--- config.mk ---
export PLATFORM = asap7
export DESIGN_NAME = bcd_timer_n
export DESIGN_NICKNAME = d
export VERILOG_FILES = /design/src/rtl/bcd_timer_n.sv
export SDC_FILE = /design/constraint.sdc
export NUM_CORES = 1
export LEC_CHECK = 0
export ABC_AREA = 0
export BUFFER_PORTS_ARGS = -buffer_cell BUFx2_ASAP7_75t_R
export CAP_MARGIN = 5
export CORE_MARGIN = 0.5
export CORE_UTILIZATION = 50
export CORNER = BC
export CTS_CLUSTER_DIAMETER = 10
export DETAILED_ROUTE_END_ITERATION = 12
export HOLD_SLACK_MARGIN = 2.0
export PLACE_DENSITY = 0.79
export SLEW_MARGIN = 40
export SYNTH_ARGS = -nofsm -noshare
export SYNTH_HDL_FRONTEND = slang
export SYNTH_SLANG_ARGS = --single-unit
--- constraint.sdc ---
# times in ps, capacitances in fF
create_clock -name CLOCK_50 -period 330 [get_ports CLOCK_50]
set_input_delay 33 -clock CLOCK_50 [delete_from_list [all_inputs] [get_ports CLOCK_50]]
set_output_delay 33 -clock CLOCK_50 [all_outputs]
set_load 2 [all_outputs]
--- src/rtl/bcd_timer_n.sv ---
// N-digit synchronous BCD up/down timer with an internal prescaler, pause,
// parallel load and wrap-or-stop handling at the terminal count.
module bcd_timer_n #(
   parameter int DIGITS = 3,
   parameter int DIV    = 50000000,
   parameter int DIV_W  = 26,
   parameter int WRAP   = 1
) (
   input  logic                  CLOCK_50,
   input  logic                  Resetn,
   input  logic                  run,
   input  logic                  up_dn,
   input  logic                  clear,
   input  logic                  load,
   input  logic [4*DIGITS-1:0]   load_val,
   output logic [4*DIGITS-1:0]   bcd,
   output logic                  tick,
   output logic                  tc,
   output logic                  done
);

   localparam int W = 4 * DIGITS;

   localparam logic [1:0] ST_PAUSE   = 2'd0;
   localparam logic [1:0] ST_RUN     = 2'd1;
   localparam logic [1:0] ST_EXPIRED = 2'd2;

   localparam logic [DIV_W-1:0] PRE_LAST = DIV_W'(DIV - 1);
   localparam logic [DIV_W-1:0] PRE_ONE  = DIV_W'(1);
   localparam logic [W-1:0]     ZEROS    = {W{1'b0}};

   // Forces any non-decimal nibble of a loaded value to 9.
   function automatic logic [W-1:0] clamp_bcd(input logic [W-1:0] v);
      logic [W-1:0] r;
      logic [3:0]   d;
      r = ZEROS;
      for (int i = 0; i < DIGITS; i++) begin
         d = v[4*i +: 4];
         if (d > 4'd9) begin
            r[4*i +: 4] = 4'd9;
         end else begin
            r[4*i +: 4] = d;
         end
      end
      return r;
   endfunction

   // All digits at 9: the terminal value when counting up.
   function automatic logic [W-1:0] all_nines();
      logic [W-1:0] r;
      r = ZEROS;
      for (int i = 0; i < DIGITS; i++) begin
         r[4*i +: 4] = 4'd9;
      end
      return r;
   endfunction

   // One BCD step; the carry/borrow chain ripples combinationally so every
   // digit settles on the same clock edge.
   function automatic logic [W-1:0] step_bcd(input logic [W-1:0] v, input logic up);
      logic [W-1:0] r;
      logic [3:0]   d;
      logic         cy;
      r  = ZEROS;
      cy = 1'b1;
      for (int i = 0; i < DIGITS; i++) begin
         d = v[4*i +: 4];
         if (!cy) begin
            r[4*i +: 4] = d;
         end else if (up) begin
            if (d >= 4'd9) begin
               r[4*i +: 4] = 4'd0;
            end else begin
               r[4*i +: 4] = d + 4'd1;
               cy          = 1'b0;
            end
         end else begin
            if (d == 4'd0) begin
               r[4*i +: 4] = 4'd9;
            end else begin
               r[4*i +: 4] = d - 4'd1;
               cy          = 1'b0;
            end
         end
      end
      return r;
   endfunction

   localparam logic [W-1:0] NINES = all_nines();

   logic [1:0]       state_r;
   logic [DIV_W-1:0] pre_r;
   logic [W-1:0]     bcd_r;
   logic             tick_r;
   logic             tc_r;
   logic             done_r;

   logic [1:0]       state_nxt_s;
   logic [1:0]       run_state_s;
   logic [DIV_W-1:0] pre_nxt_s;
   logic [W-1:0]     bcd_nxt_s;
   logic             tick_nxt_s;
   logic             tc_nxt_s;
   logic             term_s;

   // Next-state logic: clear > load > count step, with the terminal decision.
   always_comb begin
      state_nxt_s = state_r;
      pre_nxt_s   = pre_r;
      bcd_nxt_s   = bcd_r;
      tick_nxt_s  = 1'b0;
      tc_nxt_s    = 1'b0;
      run_state_s = run ? ST_RUN : ST_PAUSE;
      if (up_dn) begin
         term_s = (bcd_r == NINES);
      end else begin
         term_s = (bcd_r == ZEROS);
      end

      if (clear || load) begin
         // Any step coinciding with clear/load is dropped.
         pre_nxt_s = {DIV_W{1'b0}};
         if (clear) begin
            bcd_nxt_s = ZEROS;
         end else begin
            bcd_nxt_s = clamp_bcd(load_val);
         end
         if (state_r == ST_EXPIRED) begin
            state_nxt_s = ST_PAUSE;
         end else begin
            state_nxt_s = run_state_s;
         end
      end else begin
         case (state_r)
            ST_PAUSE: begin
               state_nxt_s = run_state_s;
            end
            ST_RUN: begin
               if (!run) begin
                  state_nxt_s = ST_PAUSE;
               end else if (pre_r == PRE_LAST) begin
                  pre_nxt_s  = {DIV_W{1'b0}};
                  tick_nxt_s = 1'b1;
                  if (term_s) begin
                     tc_nxt_s = 1'b1;
                     if (WRAP != 0) begin
                        bcd_nxt_s = step_bcd(bcd_r, up_dn);
                     end else begin
                        state_nxt_s = ST_EXPIRED;
                     end
                  end else begin
                     bcd_nxt_s = step_bcd(bcd_r, up_dn);
                  end
               end else begin
                  pre_nxt_s = pre_r + PRE_ONE;
               end
            end
            ST_EXPIRED: begin
               pre_nxt_s = {DIV_W{1'b0}};
            end
            default: begin
               state_nxt_s = ST_PAUSE;
               pre_nxt_s   = {DIV_W{1'b0}};
            end
         endcase
      end
   end

   // State, prescaler and registered outputs.
   always_ff @(posedge CLOCK_50 or negedge Resetn) begin
      if (!Resetn) begin
         state_r <= ST_PAUSE;
         pre_r   <= {DIV_W{1'b0}};
         bcd_r   <= ZEROS;
         tick_r  <= 1'b0;
         tc_r    <= 1'b0;
         done_r  <= 1'b0;
      end else begin
         state_r <= state_nxt_s;
         pre_r   <= pre_nxt_s;
         bcd_r   <= bcd_nxt_s;
         tick_r  <= tick_nxt_s;
         tc_r    <= tc_nxt_s;
         done_r  <= (state_nxt_s == ST_EXPIRED);
      end
   end

   assign bcd  = bcd_r;
   assign tick = tick_r;
   assign tc   = tc_r;
   assign done = done_r;

endmodule
--- asap7_excerpts/config.mk ---
# From asap7/config.mk (excerpt)
# A value set with ?= is a default, which the design's own settings replace.
export DONT_USE_CELLS          = *x1p*_ASAP7* *xp*_ASAP7*
export DONT_USE_CELLS          += SDF* ICG*
export IO_PLACER_H             ?= M4
export IO_PLACER_V             ?= M5
export MIN_ROUTING_LAYER       ?= M2
export MIN_CLK_ROUTING_LAYER   ?= M4
export MAX_ROUTING_LAYER       ?= M7
--- asap7_excerpts/tech.lef ---
# From asap7/lef/asap7_tech_1x_201209.lef (excerpt)
LAYER M1
  TYPE ROUTING ;
  DIRECTION VERTICAL ;
  PITCH 0.036 ;
  WIDTH 0.018 ;
END M1
LAYER M2
  TYPE ROUTING ;
  DIRECTION HORIZONTAL ;
  WIDTH 0.018 ;
  PITCH 0.045 0.036 ;
END M2
LAYER M3
  TYPE ROUTING ;
  DIRECTION VERTICAL ;
  PITCH 0.036 ;
  WIDTH 0.018 ;
END M3
LAYER M4
  TYPE ROUTING ;
  DIRECTION HORIZONTAL ;
  PITCH 0.048 ;
  WIDTH 0.024 ;
END M4
LAYER M5
  TYPE ROUTING ;
  DIRECTION VERTICAL ;
  PITCH 0.048 ;
  WIDTH 0.024 ;
END M5
LAYER M6
  TYPE ROUTING ;
  DIRECTION HORIZONTAL ;
  PITCH 0.064 ;
  WIDTH 0.032 ;
END M6
LAYER M7
  TYPE ROUTING ;
  DIRECTION VERTICAL ;
  PITCH 0.064 ;
  WIDTH 0.032 ;
  TYPE ROUTING ;
  DIRECTION VERTICAL ;
END M7
# From asap7/lef/asap7sc7p5t_28_R_1x_220121a.lef (excerpt)
SITE asap7sc7p5t
  CLASS CORE ;
  SIZE 0.054 BY 0.270 ;
END asap7sc7p5t
--- asap7_excerpts/setRC.tcl ---
# From asap7/setRC.tcl (excerpt)
# kohm/um and fF/um, for estimates until the routed wires are extracted.
set_layer_rc -layer M2 -resistance 4.62311E-02 -capacitance 1.84542E-01
set_layer_rc -layer M3 -resistance 3.63251E-02 -capacitance 1.53955E-01
set_layer_rc -layer M4 -resistance 2.03083E-02 -capacitance 1.89434E-01
set_layer_rc -layer M5 -resistance 1.93005E-02 -capacitance 1.71593E-01
set_layer_rc -layer M6 -resistance 1.18619E-02 -capacitance 1.76146E-01
set_layer_rc -layer M7 -resistance 1.25311E-02 -capacitance 1.47030E-01
set_wire_rc -signal -resistance 3.23151E-02 -capacitance 1.73323E-01
set_wire_rc -clock -resistance 5.13971E-02 -capacitance 1.44549E-01
--- asap7_excerpts/cells.lib ---
/* An excerpt, not the whole library; the values are those that the flow read. Cells: for some kinds
   of gate, the type with the most total area after synthesis of run 1. Some cells of the worst
   setup path after layout of run 1 are included. Delay tables are given for some arcs of that path.
   All files have the units and conditions of the first. Everything else is left out. */
/* asap7/lib/NLDM/asap7sc7p5t_SIMPLE_RVT_FF_nldm_211120.lib.gz */
library (asap7sc7p5t_SIMPLE_RVT_FF_nldm_250407) {
  delay_model : table_lookup;
  capacitive_load_unit (1,ff);
  leakage_power_unit : "1pW";
  time_unit : "1ps";
  voltage_unit : "1V";
  nom_temperature : 0;
  nom_voltage : 0.77;
  operating_conditions (FF_0.77_0) {
    process : 1;
    temperature : 0;
    voltage : 0.77;
  }
  lu_table_template (delay_template_7x7) {
    variable_1 : input_net_transition;
    variable_2 : total_output_net_capacitance;
  }
  cell (AND2x2_ASAP7_75t_R) {
    area : 0.08748;
    pin (Y) {
      direction : output;
      function : "(A * B)";
      max_capacitance : 92.16;
      timing () {
        related_pin : "B";
        timing_sense : positive_unate;
        timing_type : combinational;
        cell_rise (delay_template_7x7) {
          index_1 ("5, 10, 20, 40, 80, 160, 320");
          index_2 ("1.44, 2.88, 5.76, 11.52, 23.04, 46.08, 92.16");
          values ( \
            "14.5526, 17.064, 21.3821, 29.3052, 44.6323, 75.0805, 135.871", \
            "16.0074, 18.5079, 22.8394, 30.7643, 46.0984, 76.553, 137.348", \
            "18.674, 21.1732, 25.5252, 33.439, 48.7714, 79.2408, 140.036", \
            "22.2, 24.7497, 29.1523, 37.1895, 52.5519, 83.0027, 143.811", \
            "26.787, 29.3834, 33.8191, 41.8233, 57.2419, 87.7866, 148.593", \
            "32.2677, 35.0826, 39.6322, 47.6557, 62.9111, 93.4601, 154.605", \
            "38.3376, 41.5458, 46.4652, 54.6509, 69.957, 100.328, 161.188" \
          );
        }
      }
    }
    pin (A) {
      direction : input;
      capacitance : 0.565527;
    }
    pin (B) {
      direction : input;
      capacitance : 0.577011;
    }
  }
  cell (AND3x1_ASAP7_75t_R) {
    area : 0.08748;
    cell_leakage_power : 64.4823;
    leakage_power () {
      value : 64.4823;
    }
    pin (Y) {
      direction : output;
      function : "(A * B * C)";
      max_capacitance : 46.08;
    }
    pin (A) {
      direction : input;
      capacitance : 0.653322;
    }
    pin (B) {
      direction : input;
      capacitance : 0.612447;
    }
    pin (C) {
      direction : input;
      capacitance : 0.645417;
    }
  }
  cell (NAND2x1_ASAP7_75t_R) {
    area : 0.08748;
    cell_leakage_power : 73.0228;
    leakage_power () {
      value : 73.0228;
    }
    pin (Y) {
      direction : output;
      function : "(!A) + (!B)";
      max_capacitance : 46.08;
    }
    pin (A) {
      direction : input;
      capacitance : 1.07898;
    }
    pin (B) {
      direction : input;
      capacitance : 1.08055;
    }
  }
  cell (OR3x1_ASAP7_75t_R) {
    area : 0.08748;
    cell_leakage_power : 72.8067;
    leakage_power () {
      value : 72.8067;
    }
    pin (Y) {
      direction : output;
      function : "(A) + (B) + (C)";
      max_capacitance : 46.08;
    }
    pin (A) {
      direction : input;
      capacitance : 0.653695;
    }
    pin (B) {
      direction : input;
      capacitance : 0.613187;
    }
    pin (C) {
      direction : input;
      capacitance : 0.646268;
    }
  }
  cell (OR4x2_ASAP7_75t_R) {
    area : 0.11664;
    pin (Y) {
      direction : output;
      function : "(A) + (B) + (C) + (D)";
      max_capacitance : 92.16;
      timing () {
        related_pin : "D";
        timing_sense : positive_unate;
        timing_type : combinational;
        cell_fall (delay_template_7x7) {
          index_1 ("5, 10, 20, 40, 80, 160, 320");
          index_2 ("1.44, 2.88, 5.76, 11.52, 23.04, 46.08, 92.16");
          values ( \
            "31.6042, 34.883, 40.1276, 48.715, 63.5289, 91.0191, 144.699", \
            "32.4115, 35.6892, 40.9294, 49.5161, 64.3388, 91.8198, 145.517", \
            "33.878, 37.1541, 42.398, 50.9912, 65.8296, 93.2851, 147.001", \
            "36.5125, 39.7872, 45.0362, 53.6431, 68.4778, 95.9595, 149.639", \
            "40.348, 43.728, 49.1391, 57.9138, 72.9152, 100.441, 154.157", \
            "46.912, 50.4229, 55.989, 64.9699, 80.2001, 108.002, 161.838", \
            "59.0881, 62.8772, 68.7907, 78.2543, 93.878, 121.819, 175.719" \
          );
        }
      }
    }
    pin (A) {
      direction : input;
      capacitance : 0.656953;
    }
    pin (B) {
      direction : input;
      capacitance : 0.61397;
    }
    pin (C) {
      direction : input;
      capacitance : 0.611683;
    }
    pin (D) {
      direction : input;
      capacitance : 0.629715;
    }
  }
}
/* asap7/lib/NLDM/asap7sc7p5t_SEQ_RVT_FF_nldm_220123.lib */
library (asap7sc7p5t_SEQ_RVT_FF_nldm_220123) {
  lu_table_template (delay_template_7x7) {
    variable_1 : input_net_transition;
    variable_2 : total_output_net_capacitance;
  }
  cell (DFFASRHQNx1_ASAP7_75t_R) {
    area : 0.37908;
    leakage_power () {
      value : 190.671;
    }
    pin (QN) {
      direction : output;
      function : "IQN";
      max_capacitance : 46.08;
      timing () {
        related_pin : "CLK";
        timing_sense : non_unate;
        timing_type : rising_edge;
        cell_fall (delay_template_7x7) {
          index_1 ("5, 10, 20, 40, 80, 160, 320");
          index_2 ("0.72, 1.44, 2.88, 5.76, 11.52, 23.04, 46.08");
          values ( \
            "36.5224, 40.4407, 46.7566, 56.3899, 71.9257, 99.6584, 153.253", \
            "38.0546, 41.9779, 48.2945, 57.9249, 73.4601, 101.169, 154.744", \
            "40.8568, 44.7739, 51.0991, 60.73, 76.2625, 103.966, 157.508", \
            "45.0069, 48.9207, 55.2367, 64.8754, 80.4174, 108.155, 161.747", \
            "50.5199, 54.4289, 60.7485, 70.3828, 85.9414, 113.695, 167.257", \
            "57.7569, 61.6462, 67.9493, 77.5765, 93.1119, 120.851, 174.49", \
            "66.8251, 70.6945, 76.9778, 86.5942, 102.135, 129.85, 183.41" \
          );
        }
      }
    }
    pin (CLK) {
      direction : input;
      capacitance : 0.503152;
    }
    pin (D) {
      direction : input;
      capacitance : 0.623429;
    }
    pin (RESETN) {
      direction : input;
      capacitance : 0.802909;
    }
    pin (SETN) {
      direction : input;
      capacitance : 1.16446;
    }
    ff (IQN,IQNN) {
      clear : "!SETN";
      clocked_on : "CLK";
      next_state : "!D";
      preset : "!RESETN";
    }
  }
}
# Word-level counts from Yosys, hierarchy flattened
# Index checks and enable logic that the tools add are counted.
word_totals:
  elab_cells: 114
  output_inout_bits: 15
  regBits: 43
  input_bits: 18
classes:
  mux: 69
  add_sub_neg: 7
  magnitude_cmp: 6
  n_reduce_logical: 15
  eq_ne: 9
ops:
  columns: ["op", "n"]
  rows:
  - ["26-bit two-way mux", 3]
  - ["12-bit two-way mux", 6]
  - ["4-bit two-way mux", 16]
  - ["26-bit one-hot mux with 2 select lines", 1]
  - ["1-bit two-way mux", 40]
  - ["26-bit by 1-bit adder with 26-bit output (second input constant)", 1]
  - ["26-bit == test (second input constant)", 1]
  - ["4-bit by 1-bit adder with 4-bit output (second input constant)", 3]
  - ["12-bit == test (second input constant)", 1]
  - ["4-bit greater-or-equal comparator (second input constant)", 3]
  - ["4-bit > comparator (second input constant)", 3]
  - ["12-bit zero test", 1]
  - ["4-bit zero test", 3]
  - ["4-bit by 1-bit subtractor with 4-bit output (second input constant)", 3]
  - ["5-bit AND reduction", 2]
  - ["3-bit by 1-bit != test with 1-bit output (second input constant)", 2]
  - ["2-bit one-hot mux with 3 select lines", 1]
  - ["2-bit nonzero test", 3]
  - ["3-bit nonzero test", 2]
  - ["2-bit == test (second input constant)", 2]
  - ["2-bit two-way mux", 2]
  - ["3-bit != test (second input constant)", 1]
  - ["3-bit AND reduction", 1]
  - ["2-bit by 1-bit == test with 1-bit output (second input constant)", 1]
  - ["4 further kinds", 4]

# Longest topological paths before layout
# Gate-level depths: netlist of run 1.
logic_depth:
  depth_word: 20
  mapped_depth: 8
  ltp_nobuf: 6

# Worst setup path after synthesis of run 1
# OpenSTA, ideal clock, no wires.
synth_timing:
  kind: "reg-to-reg"
  from: "register pre_r[0]"
  to: "register pre_r[19]"
  arrival_time_ps: 230.4
  setup_time_ps: 14.8
  period_less_slack_ps: 245.2
  path_buffers: 1
  stages_incl_launch_ff: 8
  setup_slack_ps: 84.8
  required_time_ps: 315.2
  path_cell_list: "DFFASRHQNx1 > OR4x2 > OR3x1 > OR3x2 > BUFx6f > OR4x1 > OAI21x1 > AND3x2"
synth_between:
  elab_chain_len: 5
  elab_cells_between_ends: 6
  classes_between: "1 x add/sub; 1 x eq/ne; 4 x mux"
synth_rtl:
  columns: ["item", "line_no", "rtl"]
  rows:
  - ["start: declaration", "92", "logic [DIV_W-1:0] pre_r;"]
  - ["start signal: assignment", "173", "pre_r <= {DIV_W{1'b0}};"]
  - ["start signal: assignment", "180", "pre_r <= pre_nxt_s;"]
  - ["26-bit by 1-bit adder with 26-bit output / 26-bit == test (equally long branches)", "155, 141", null]
  - ["26-bit two-way mux *", "141", "end else if (pre_r == PRE_LAST) begin"]
  - ["26-bit two-way mux *", "139", "if (!run) begin"]
  - ["26-bit one-hot mux with 2 select lines *", "134", "case (state_r)"]
  - ["26-bit two-way mux *", "120", "if (clear || load) begin"]
# Every way passes the cells marked *; elsewhere a longest branch is shown, timed or not. The select of a mux whose other input is x is not followed.
# A chain may end at the register's enable or synchronous reset.

# Final worst setup path of run 1
layout_timing:
  from: "register pre_r[0]"
  to: "register pre_r[20]"
# Same word-level chain as after synthesis.

# The excerpt's cells in the synthesized netlist of run 1
synth_cells_by_type:
  columns: ["cell_type", "n", "total_area_um2"]
  rows:
  - ["DFFASRHQNx1", 42, 15.921]
  - ["NAND2x1", 25, 2.187]
  - ["AND3x1", 23, 2.012]
  - ["OR3x1", 21, 1.837]
  - ["AND2x2", 10, 0.875]
  - ["OR4x2", 2, 0.233]
  - ["other types (31)", 192, 18.633]
  - ["all cells", 315, 41.699]

# Worst setup path after layout of run 1, arc by arc
# With extracted wires. A load is pins plus wire; the timer also models wire resistance, so a delay can differ from the table's value at that load.
layout_path_start:
  kind: "reg-to-reg"
  launch_clock_arrival_ps: 40.0
layout_arcs:
  columns: ["cell_type", "arc", "edge_in_out", "wire_delay_in_ps", "input_transition_ps", "output_load_fF", "cell_delay_ps", "t_out_ps"]
  rows:
  - ["DFFASRHQNx1", "CLK to QN", "rise to fall", 0.0, 30.2, 4.77, 59.3, 99.3]
  - ["OR4x2", "D to Y", "fall to fall", 0.4, 38.1, 5.35, 43.7, 143.4]
  - ["OR3x1", "B to Y", "fall to fall", 0.8, 23.6, 2.02, 27.3, 171.5]
  - ["OR3x2", "B to Y", "fall to fall", 0.2, 15.9, 10.30, 39.0, 210.6]
  - ["OR4x2", "C to Y", "fall to fall", 2.4, 36.2, 5.02, 43.4, 256.4]
  - ["XOR2x2", "B to Y", "fall to rise", 0.6, 22.8, 0.75, 27.7, 284.7]
  - ["AND2x2", "B to Y", "rise to rise", 0.1, 7.2, 0.78, 14.0, 298.8]
layout_path_end:
  arrival_time_ps: 298.9
  required_time_ps: 357.4
  setup_slack_ps: 58.5

==> run summary, run 1 <==
cell count after synthesis -> 315
Placed Instances -> 437
CTS H-Tree Depth -> 2
top cells by area, synth -> DFFASRHQNx1, NAND2x1, AND3x1, OR3x1, OAI21x1
crit path DAT -> 299 ps
Hold WC Path Type -> primary input to register
clock sinks -> 42
TritonRoute pass-1 iters -> 4
Vias -> 3,151
Max transition margin -> 56.4%
Crit path largest cell delay -> 59 ps
Max IR drop VDD -> 2.04 mV
synth warn -> 1
CP delay by family, top -> simple AND/OR/NAND/NOR gates
total gr overflow -> 0
# rows -> 33
core area -> 80.8 µm²
DIE AREA -> 103 µm²
Post-DP Area -> 46.5 µm²
TritonCTS Buffers -> 5
most frequent CP cell -> OR4x2
Root Buffer -> BUFx2
Cell Count, Final, Fillers Out -> 445
routability cong. -> 0.560
f_max -> 3680 MHz
outcome -> complete, no violations
post-DR vias/cell -> 7.08
smallest hold slack -> 4.87 ps
DRT antenna net count -> 0
top cell type's share of synthesized area -> 38.2%
CTS max path bufs -> 2
Post-Route WL -> 749 µm
Die Span Y -> 10.1 µm
Clk pin slew, worst setup/hold paths -> 30 ps
Synth-to-Final Area Change -> 12.9%
startpoint types -> register
cts repair resizes -> 0
max_cap viols -> 0
Crit path required time -> 357 ps
Setup TNS -> 0 ps
Yosys reg bits -> 42
largest net degree at the start of global routing -> 43
DRC viols -> 0
fin. max-slew vios -> 0
Mapped Avg Cell Area -> 0.132 µm²
RSZ-0062 raised after global routing -> no
CP Max Fanout -> 12
leakage power -> 23.1 nW
biggest area consumer among synthesized cells -> DFFASRHQNx1
1st-iter DRT viols -> 109
hold_buf cts -> 0
Setup WS post-layout -> 58.5 ps
post-synthesis cell area -> 41.7 µm²
Final Cell Area -> 47.1 µm²
Boundary Pins -> 33
post-DR wirelength/cell -> 1.68 µm
Post-layout nets -> 396
CTS tree -> built
Port Buf Inserts -> 32
CP Class -> register to register
clock skew -> 4.93 ps
Die X -> 10.1 µm
fin util -> 58.2%
detailed placement HPWL -> 559 µm
Worst-Skew Late Latency -> 41 ps
crit path cell chain -> OR4x2, OR3x1, OR3x2, OR4x2, XOR2x2, AND2x2
Setup Buffers After CTS -> 0
commonest non-fill, non-tap cells in the layout -> DFFASRHQNx1, TIEHIx1, BUFx2
gr usage total -> 9.33%
Buffers & Inverters on Critical Path -> 0
endpoints failing hold -> 0
R2R setup slack -> 59 ps
Slew @ Worst Pin -> 140 ps
share of cells above drive strength 1 -> 29.3%
final antenna diode count -> 0
dpl ws -> 66.7 ps
final setup fails -> 0
period utilization -> 82.3%
endpoint class of the critical path -> register
post-layout minimum cycle time -> 271 ps
PwrDens -> 7100 nW/µm²
vias in the first global route -> 2,842
initial core utilization -> 51.6%
CP max-delay cell -> DFFASRHQNx1
Yosys cell types -> 37
register area share after synthesis -> 38.2%
first-pass GRT wire length -> 1230 µm
Tot Pwr -> 334 µW
==> logic make-up after synthesis <==
| kind of cell | share of synthesized area [%] |
|---|---|
| buffers and inverters | 7.17 |
| XOR/XNOR | 4.27 |
| flip-flops | 38.2 |
| AO/OA/AOI/OAI | 18.9 |
| AND/OR/NAND/NOR | 31.4 |
| other | 0.105 |
==> path summary, 6_finish.rpt <==
kind,depth (start not counted),end,from
min in group asynchronous,1,pre_r[12]$_DFFE_PN0P_,Resetn
worst max register to register,6,pre_r[20]$_DFFE_PN0P_,pre_r[0]$_DFFE_PN0P_
worst min-delay path,2,bcd[1]$_DFFE_PN0P_,load_val[1]
worst max-delay path,6,pre_r[20]$_DFFE_PN0P_,pre_r[0]$_DFFE_PN0P_
max in group asynchronous,1,done$_DFF_PN0_,Resetn
worst min register to register,1,pre_r[0]$_DFFE_PN0P_,pre_r[0]$_DFFE_PN0P_
==> worst reg2reg max path, delay by kind of cell (launching register included) <==
kind	cells	stage delay [ps]
xor+xnor	1	28
flops	1	59
simple gates	5	171
==> report_power, final <==
| part | switching [mW] | total, mW | leakage, nW | internal, mW |
|---|---|---|---|---|
| registers | 0.0169 | 0.139 | 4.33 | 0.122 |
| clock network | 0.0661 | 0.0944 | 0.375 | 0.0282 |
| logic | 0.0515 | 0.101 | 18.4 | 0.0497 |
| total | 0.135 | 0.334 | 23.1 | 0.200 |
==> cell usage after synthesis <==
cell type,count
BUFx2,18
AO21x1,5
OR5x1,3
OAI21x1,15
OR3x1,21
AND3x2,1
NOR2x1,8
AOI21x1,5
DFFASRHQNx1,42
AND3x1,23
OR3x2,1
INVx1,35
BUFx6f,1
XNOR2x1,1
XNOR2x2,5
AND2x2,10
AO33x2,1
NAND3x1,1
AND5x1,6
AND4x1,10
NOR3x1,1
OR2x4,1
AO22x1,2
OA31x2,1
OR4x2,2
XOR2x2,5
TIEHIx1,1
OAI22x1,1
AO32x1,8
AND2x4,1
OR3x4,2
OA22x2,1
OR4x1,14
OR2x2,8
OA211x2,13
OA21x2,17
NAND2x1,25
==> routing by layer <==
layer | global-route usage, % | routed length, µm
M7 | 0 | 0
M6 | 0 | 0
M3 | 19.1 | 389
M2 | 22.4 | 276
M5 | 2.02 | 15
M4 | 1.83 | 67
==> area by class of cell <==
class,instances,area [µm²]
clock buffer,6,0.437
clock inverter,2,0.160
fill,431,33.8
inverter,35,1.53
multi-input combinational,218,22.7
sequential,42,15.9
tap,66,1.92
tie,42,1.84
timing repair buffer,34,2.51
==> sequential cells by signal (all words and copies together) (netlist names) <==
register	flops
pre_r	26
bcd	12
done	1
state_r	1
tc	1
tick	1
Note: power is estimated with default switching activity, not from simulation.
==> run 2: changes to the inputs <==
- PLACE_DENSITY: 0.79 -> 0.82
- clock period: 330 -> 220 ps (I/O delays scaled with it)
==> run 2 against run 1 <==
Against the previous run: the run now ends with setup timing unresolved; combinational power is 77% higher; largest power group unchanged; highest routed layer unchanged; clock-buffer cell count grew 1; core utilization up 6.5 points; first-iteration DRC count down 39%; clock power is 37% higher; global-route usage up 0.90 points; flip-flop and latch count unchanged.
==> run summary, run 2 (same netlist as run 1, synthesis figures left out) <==
CTS tree -> built
Clk pin slew, worst setup/hold paths -> 27 ps (-4 ps)
M2 Use GR -> 24.1% (+1.7 points)
RSZ-0062 raised after global routing -> yes
Final Cell Area -> 52.3 µm² (+11%)
post-DR vias/cell -> 6.86 (-3.1%)
DIE AREA -> 103 µm² (unchanged)
period utilization -> 104% (+22 points)
Root Buffer -> BUFx2
share of cells above drive strength 1 -> 38.8% (+9.5 points)
crit path DAT -> 256 ps (-43 ps)
fin util -> 64.7% (+6.5 points)
final antenna diode count -> 0 (unchanged)
Die X -> 10.1 µm (unchanged)
endpoint class of the critical path -> register
Max IR drop VDD -> 2.69 mV (+32%)
f_max -> 4360 MHz (+18%)
Placed Instances -> 481 (+10%)
Max transition margin -> 54.6% (-1.7 points)
Setup WS post-layout -> -9.25 ps (-67.8 ps)
CP Class -> register to register
CTS max path bufs -> 2 (unchanged)
initial core utilization -> 51.6% (unchanged)
most common cell after layout, fill and taps aside -> BUFx3
M4 Routed Length -> 82 µm (+22%)
Die Span Y -> 10.1 µm (unchanged)
Slew @ Worst Pin -> 145 ps (+5.60 ps)
TritonRoute pass-1 iters -> 3 (-1)
fill count -> 415 (-3.7%)
gr usage total -> 10.2% (+0.90 points)
TritonCTS Buffers -> 5 (unchanged)
post-layout minimum cycle time -> 229 ps (-42.2 ps)
M4 Track Usage GR -> 1.91% (+0.081 points)
detailed placement HPWL -> 614 µm (+9.7%)
Post-DP Area -> 50.6 µm² (+8.9%)
most used routing layer -> M2
startpoint types -> register
final setup fails -> 14 (+14)
clock skew -> 3.95 ps (-0.976 ps)
outcome -> finished with violations
1st-iter DRT viols -> 66 (-39%)
R2R setup slack -> -9 ps (-68 ps)
total gr overflow -> 0 (unchanged)
Largest Register -> pre_r
max reg flops -> 26 (unchanged)
clock sinks -> 42 (unchanged)
first-pass GRT wire length -> 1360 µm (+10%)
failing checks -> setup timing
dpl ws -> -6.22 ps (-72.9 ps)
GR Layer Usage M3 -> 21.6% (+2.5 points)
worst setup path start -> pre_r[1]$_DFFE_PN0P_
PwrDens -> 9720 nW/µm² (+37%)
DRT antenna net count -> 0 (unchanged)
DRC viols -> 0 (unchanged)
Tot Pwr -> 508 µW (+52%)
reg2reg start -> pre_r[1]$_DFFE_PN0P_
CP Max Fanout -> 5 (-7)
DR WL M3 -> 426 µm (+9.5%)
vias in the first global route -> 3,172 (+12%)
Post-layout nets -> 451 (+14%)
CTS H-Tree Depth -> 2 (unchanged)
core area -> 80.8 µm² (unchanged)
Post-Route WL -> 818 µm (+9.2%)
Boundary Pins -> 33 (unchanged)
Crit path required time -> 247 ps (-111 ps)
Worst-Skew Late Latency -> 39 ps (-2 ps)
routability cong. -> 0.578 (+3.2%)
largest net degree at the start of global routing -> 43 (unchanged)
commonest non-fill, non-tap cells in the layout -> BUFx3, BUFx2, DFFASRHQNx1, TIEHIx1, INVx1
smallest hold slack -> 2.17 ps (-2.71 ps)
Vias -> 3,423 (+8.6%)
Port Buf Inserts -> 32 (unchanged)
max_cap viols -> 0 (unchanged)
fin. max-slew vios -> 0 (unchanged)
endpoints failing hold -> 0 (unchanged)
# rows -> 33 (unchanged)
leakage power -> 30.6 nW (+32%)
Setup TNS -> -38.8 ps (-38.8 ps)
Synth-to-Final Area Change -> 25.4%
Cell Count, Final, Fillers Out -> 499 (+12%)
M2 Wirelength -> 291 µm (+5.4%)
FF-to-FF path depth -> 6 (unchanged)
post-DR wirelength/cell -> 1.64 µm (-2.6%)
Hold WC Path Type -> primary input to async pin
## run 2: changes by cell type in the layout (fill, tap and decap cells not counted)
cell / change
BUFx3: +45
BUFx6f: +6
BUFx2: +5
AND5x1: -1
AND5x2: +1
INVx3: -1
INVx4: -1
OR3x1: -1
OR3x2: +1
OR4x1: -1
OR4x2: +1
## run 2: critical path, cell delays in order (launching register included)
cell and delay [ps]:
DFFASRHQNx1 46, OR4x2 34, OR3x1 24, OR3x2 31, OR4x2 40, XOR2x2 26, AND2x2 14
## run 2: routing by layer
layer,part of all wire (%),vias to the layer above
M4,10,25
M2,36,1867
M6,0,0
M3,52,215
M5,2.1,0
M7,0,-
M1,-,1316
## run 2: path summary, 6_finish.rpt
check	endpoint
worst max-delay path	pre_r[20]$_DFFE_PN0P_
worst min-delay path	pre_r[9]$_DFFE_PN0P_
worst max register to register	pre_r[20]$_DFFE_PN0P_
worst min register to register	pre_r[0]$_DFFE_PN0P_
max in group asynchronous	pre_r[15]$_DFFE_PN0P_
min in group CLOCK_50	bcd[1]$_DFFE_PN0P_
## run 2: timing repair
item | 4_1_cts | 5_1_grt
gates resized for setup | 2 | 4
hold endpoints to repair | 3 | 1
setup buffers | 3 | 4
hold buffers | 3 | 1
pin swaps | 10 | 9
setup endpoints to repair | 14 | 25
## run 2: report_power, final
part           total [mW]  internal, mW  switching [mW]
Combinational       0.179        0.0890          0.0900
Clock               0.129        0.0424          0.0869
Sequential          0.200         0.182          0.0174
Total               0.508         0.314           0.194
## run 2: layout make-up
class                           instances  area, µm²  area share (%)
Clock buffer                            7      0.510           0.976
Inverter                               35       1.53            2.93
Multi-Input combinational cell        218       22.9            43.9
Sequential cell                        42       15.9            30.5
Tap cell                               66       1.92            3.68
Tie cell                               42       1.84            3.51
Timing Repair Buffer                   89       7.61            14.6
==> run 3: changes to the inputs <==
- ABC_AREA: 0 -> 1
- PLACE_DENSITY: 0.82 -> 0.79
- clock period: 220 -> 225 ps (I/O delays scaled with it)
==> run 3 against run 2 <==
Against the previous run: setup slack improved by 20 ps; core utilization is 5.2 points lower; the run now ends clean; register-to-register slack gained 20 ps; largest cell class unchanged; flip-flop and latch count stayed put; total power grew 15%; critical path type unchanged.
==> run summary, run 3 <==
Largest Register -> pre_r
first-pass GRT wire length -> 1500 µm (+11%)
DIE AREA -> 120 µm² (+17%)
Max IR drop VDD -> 4.34 mV (+61%)
endpoints failing hold -> 0 (unchanged)
share of cells above drive strength 1 -> 23.6% (-15 points)
RSZ-0062 raised after global routing -> no
# rows -> 36 (+9.1%)
vias in the first global route -> 3,499 (+10%)
worst setup path start -> pre_r[15]$_DFFE_PN0P_
endpoint class of the critical path -> register
DRC viols -> 0 (unchanged)
Die Span Y -> 10.9 µm (+8.0%)
dominant synthesized flop cell -> DFFASRHQNx1
Post-DP Area -> 56.2 µm² (+11%)
max reg flops -> 26 (unchanged)
biggest area consumer among synthesized cells -> DFFASRHQNx1
M2 Wirelength -> 313 µm (+7.6%)
Post-layout nets -> 513 (+14%)
Worst-Skew Late Latency -> 41 ps (about the same)
CP Max Fanout -> 9 (+4)
PwrDens -> 10,200 nW/µm² (+4.9%)
gr usage total -> 9.38% (-0.85 points)
post-synthesis adder-cell area fraction -> 0% (unchanged)
simple-gate share of the synthesized area -> 37.4% (+6.0 points)
most frequent cell after synthesis -> INVx1
Max transition margin -> 56.6% (+2.0 points)
core area -> 96.1 µm² (+19%)
detailed placement HPWL -> 710 µm (+16%)
total gr overflow -> 0 (unchanged)
dpl ws -> 11.4 ps (+17.7 ps)
Root Buffer -> BUFx2
reg2reg start -> pre_r[15]$_DFFE_PN0P_
Compound-Gate Fraction of Synth Area -> 20.0% (+1.2 points)
commonest non-fill, non-tap cells in the layout -> INVx1, NAND2x1, NOR2x1
largest net degree at the start of global routing -> 43 (unchanged)
Die X -> 10.9 µm (+8.0%)
post-synthesis cell area -> 49.4 µm² (+18%)
Final Cell Area -> 57.1 µm² (+9.2%)
fin. max-slew vios -> 0 (unchanged)
CTS H-Tree Depth -> 2 (unchanged)
Vias -> 3,585 (+4.7%)
crit path DAT -> 241 ps (-14 ps)
CTS tree -> built
Setup TNS -> 0 ps (+38.8 ps)
Placed Instances -> 559 (+16%)
max_cap viols -> 0 (unchanged)
post-DR vias/cell -> 6.31 (-8.0%)
largest family of logic cells by synthesized area -> simple AND/OR/NAND/NOR gates
post-DR wirelength/cell -> 1.52 µm (-7.4%)
most common cell after layout, fill and taps aside -> INVx1
final antenna diode count -> 0 (unchanged)
1st-iter DRT viols -> 39 (-41%)
TritonRoute pass-1 iters -> 2 (-1)
Setup WS post-layout -> 10.7 ps (+20.0 ps)
period utilization -> 95.2% (-9.0 points)
cell count after synthesis -> 407 (+29%)
post-layout minimum cycle time -> 214 ps (-15.0 ps)
top cells by area, synth -> DFFASRHQNx1, NAND2x1, NOR2x1, OAI21x1, AND3x1
Port Buf Inserts -> 32 (unchanged)
Synth-to-Final Area Change -> 15.5%
Yosys cell types -> 30 (-19%)
CP Class -> register to register
TritonCTS Buffers -> 5 (unchanged)
outcome -> complete, no violations
Hold WC Path Type -> primary input to async pin
f_max -> 4670 MHz (+7.0%)
clock skew -> 4.76 ps (+0.813 ps)
routability cong. -> 0.537 (-7.2%)
DRT antenna net count -> 0 (unchanged)
fin util -> 59.4% (-5.2 points)
xor and xnor fraction of the mapped netlist area -> 1.62% (-2.6 points)
Boundary Pins -> 33 (unchanged)
initial core utilization -> 51.4% (-0.14 points)
register area share after synthesis -> 32.2% (-6.0 points)
synth warn -> 1 (unchanged)
Clk pin slew, worst setup/hold paths -> 29 ps (+2 ps)
startpoint types -> register
async set-reset flop share out of synthesis -> 100% (unchanged)
leakage power -> 29.2 nW (-4.4%)
CTS max path bufs -> 2 (unchanged)
DR WL M3 -> 464 µm (+8.9%)
smallest hold slack -> 3.62 ps (+1.45 ps)
Slew @ Worst Pin -> 139 ps (-6.51 ps)
Yosys reg bits -> 42 (unchanged)
final setup fails -> 0 (-14)
Post-synth top cells -> INVx1, NAND2x1, NOR2x1
Crit path required time -> 252 ps (+6 ps)
Mapped Avg Cell Area -> 0.121 µm² (-8.3%)
clock sinks -> 42 (unchanged)
Post-Route WL -> 862 µm (+5.4%)
top cell type's share of synthesized area -> 32.2% (-6.0 points)
Tot Pwr -> 582 µW (+15%)
Setup Buffers After CTS -> 0 (-3)
M4 Routed Length -> 61 µm (-26%)
Cell Count, Final, Fillers Out -> 568 (+14%)
## run 3: worst max-delay path, stage by stage, from the launching register on
cell and delay [ps]:
DFFASRHQNx1 55, NOR2x1 19, NAND2x2 18, NOR2x1 14, NAND2x1 15, OAI21x1 14
NAND2x2 21, BUFx3 22, AND3x1 19
## run 3: final timing paths
kind,end,slack [ps],cells past startpoint
setup / recovery,pre_r[7]$_DFFE_PN0P_,11,8
max in group asynchronous,pre_r[9]$_DFFE_PN0P_,193,1
min in group CLOCK_50,bcd[2]$_DFFE_PN0P_,5,4
setup reg to reg,pre_r[7]$_DFFE_PN0P_,11,8
hold / removal,bcd[6]$_DFFE_PN0P_,4,1
hold reg to reg,pre_r[3]$_DFFE_PN0P_,40,1
## run 3: timing repair
| action | CTS | global route |
|---|---|---|
| hold buffers | 1 | 0 |
| setup endpoints to repair | 0 | 4 |
| resized for setup | 0 | 1 |
| endpoints found under the hold margin | 1 | 0 |
## run 3: power by group
group	switching, mW	internal (mW)
sequential	0.0166	0.181
clock	0.0910	0.0857
combinational	0.123	0.0846
## run 3: cells by family after synthesis
logic type,after synthesis
other cells,1
buf+inv,77
xor+xnor,5
compound gates,92
flops,42
simple gates,190
## run 3: area by class of cell
class                   count  area, µm²
clock buffers               8      0.846
fillers                   527       39.0
inverters                  63       2.89
multi-input cells         287       29.2
flip-flops and latches     42       15.9
well taps                  72       2.10
tie cells                  42       1.84
repair buffers             54       4.30
## run 3: metal layers
layer  global-route usage [%]  part of all wire [%]
M7                          0                     0
M4                       1.50                   7.1
M2                       21.6                    36
M3                       20.0                    54
M6                          0                     0
M5                       2.45                   2.6
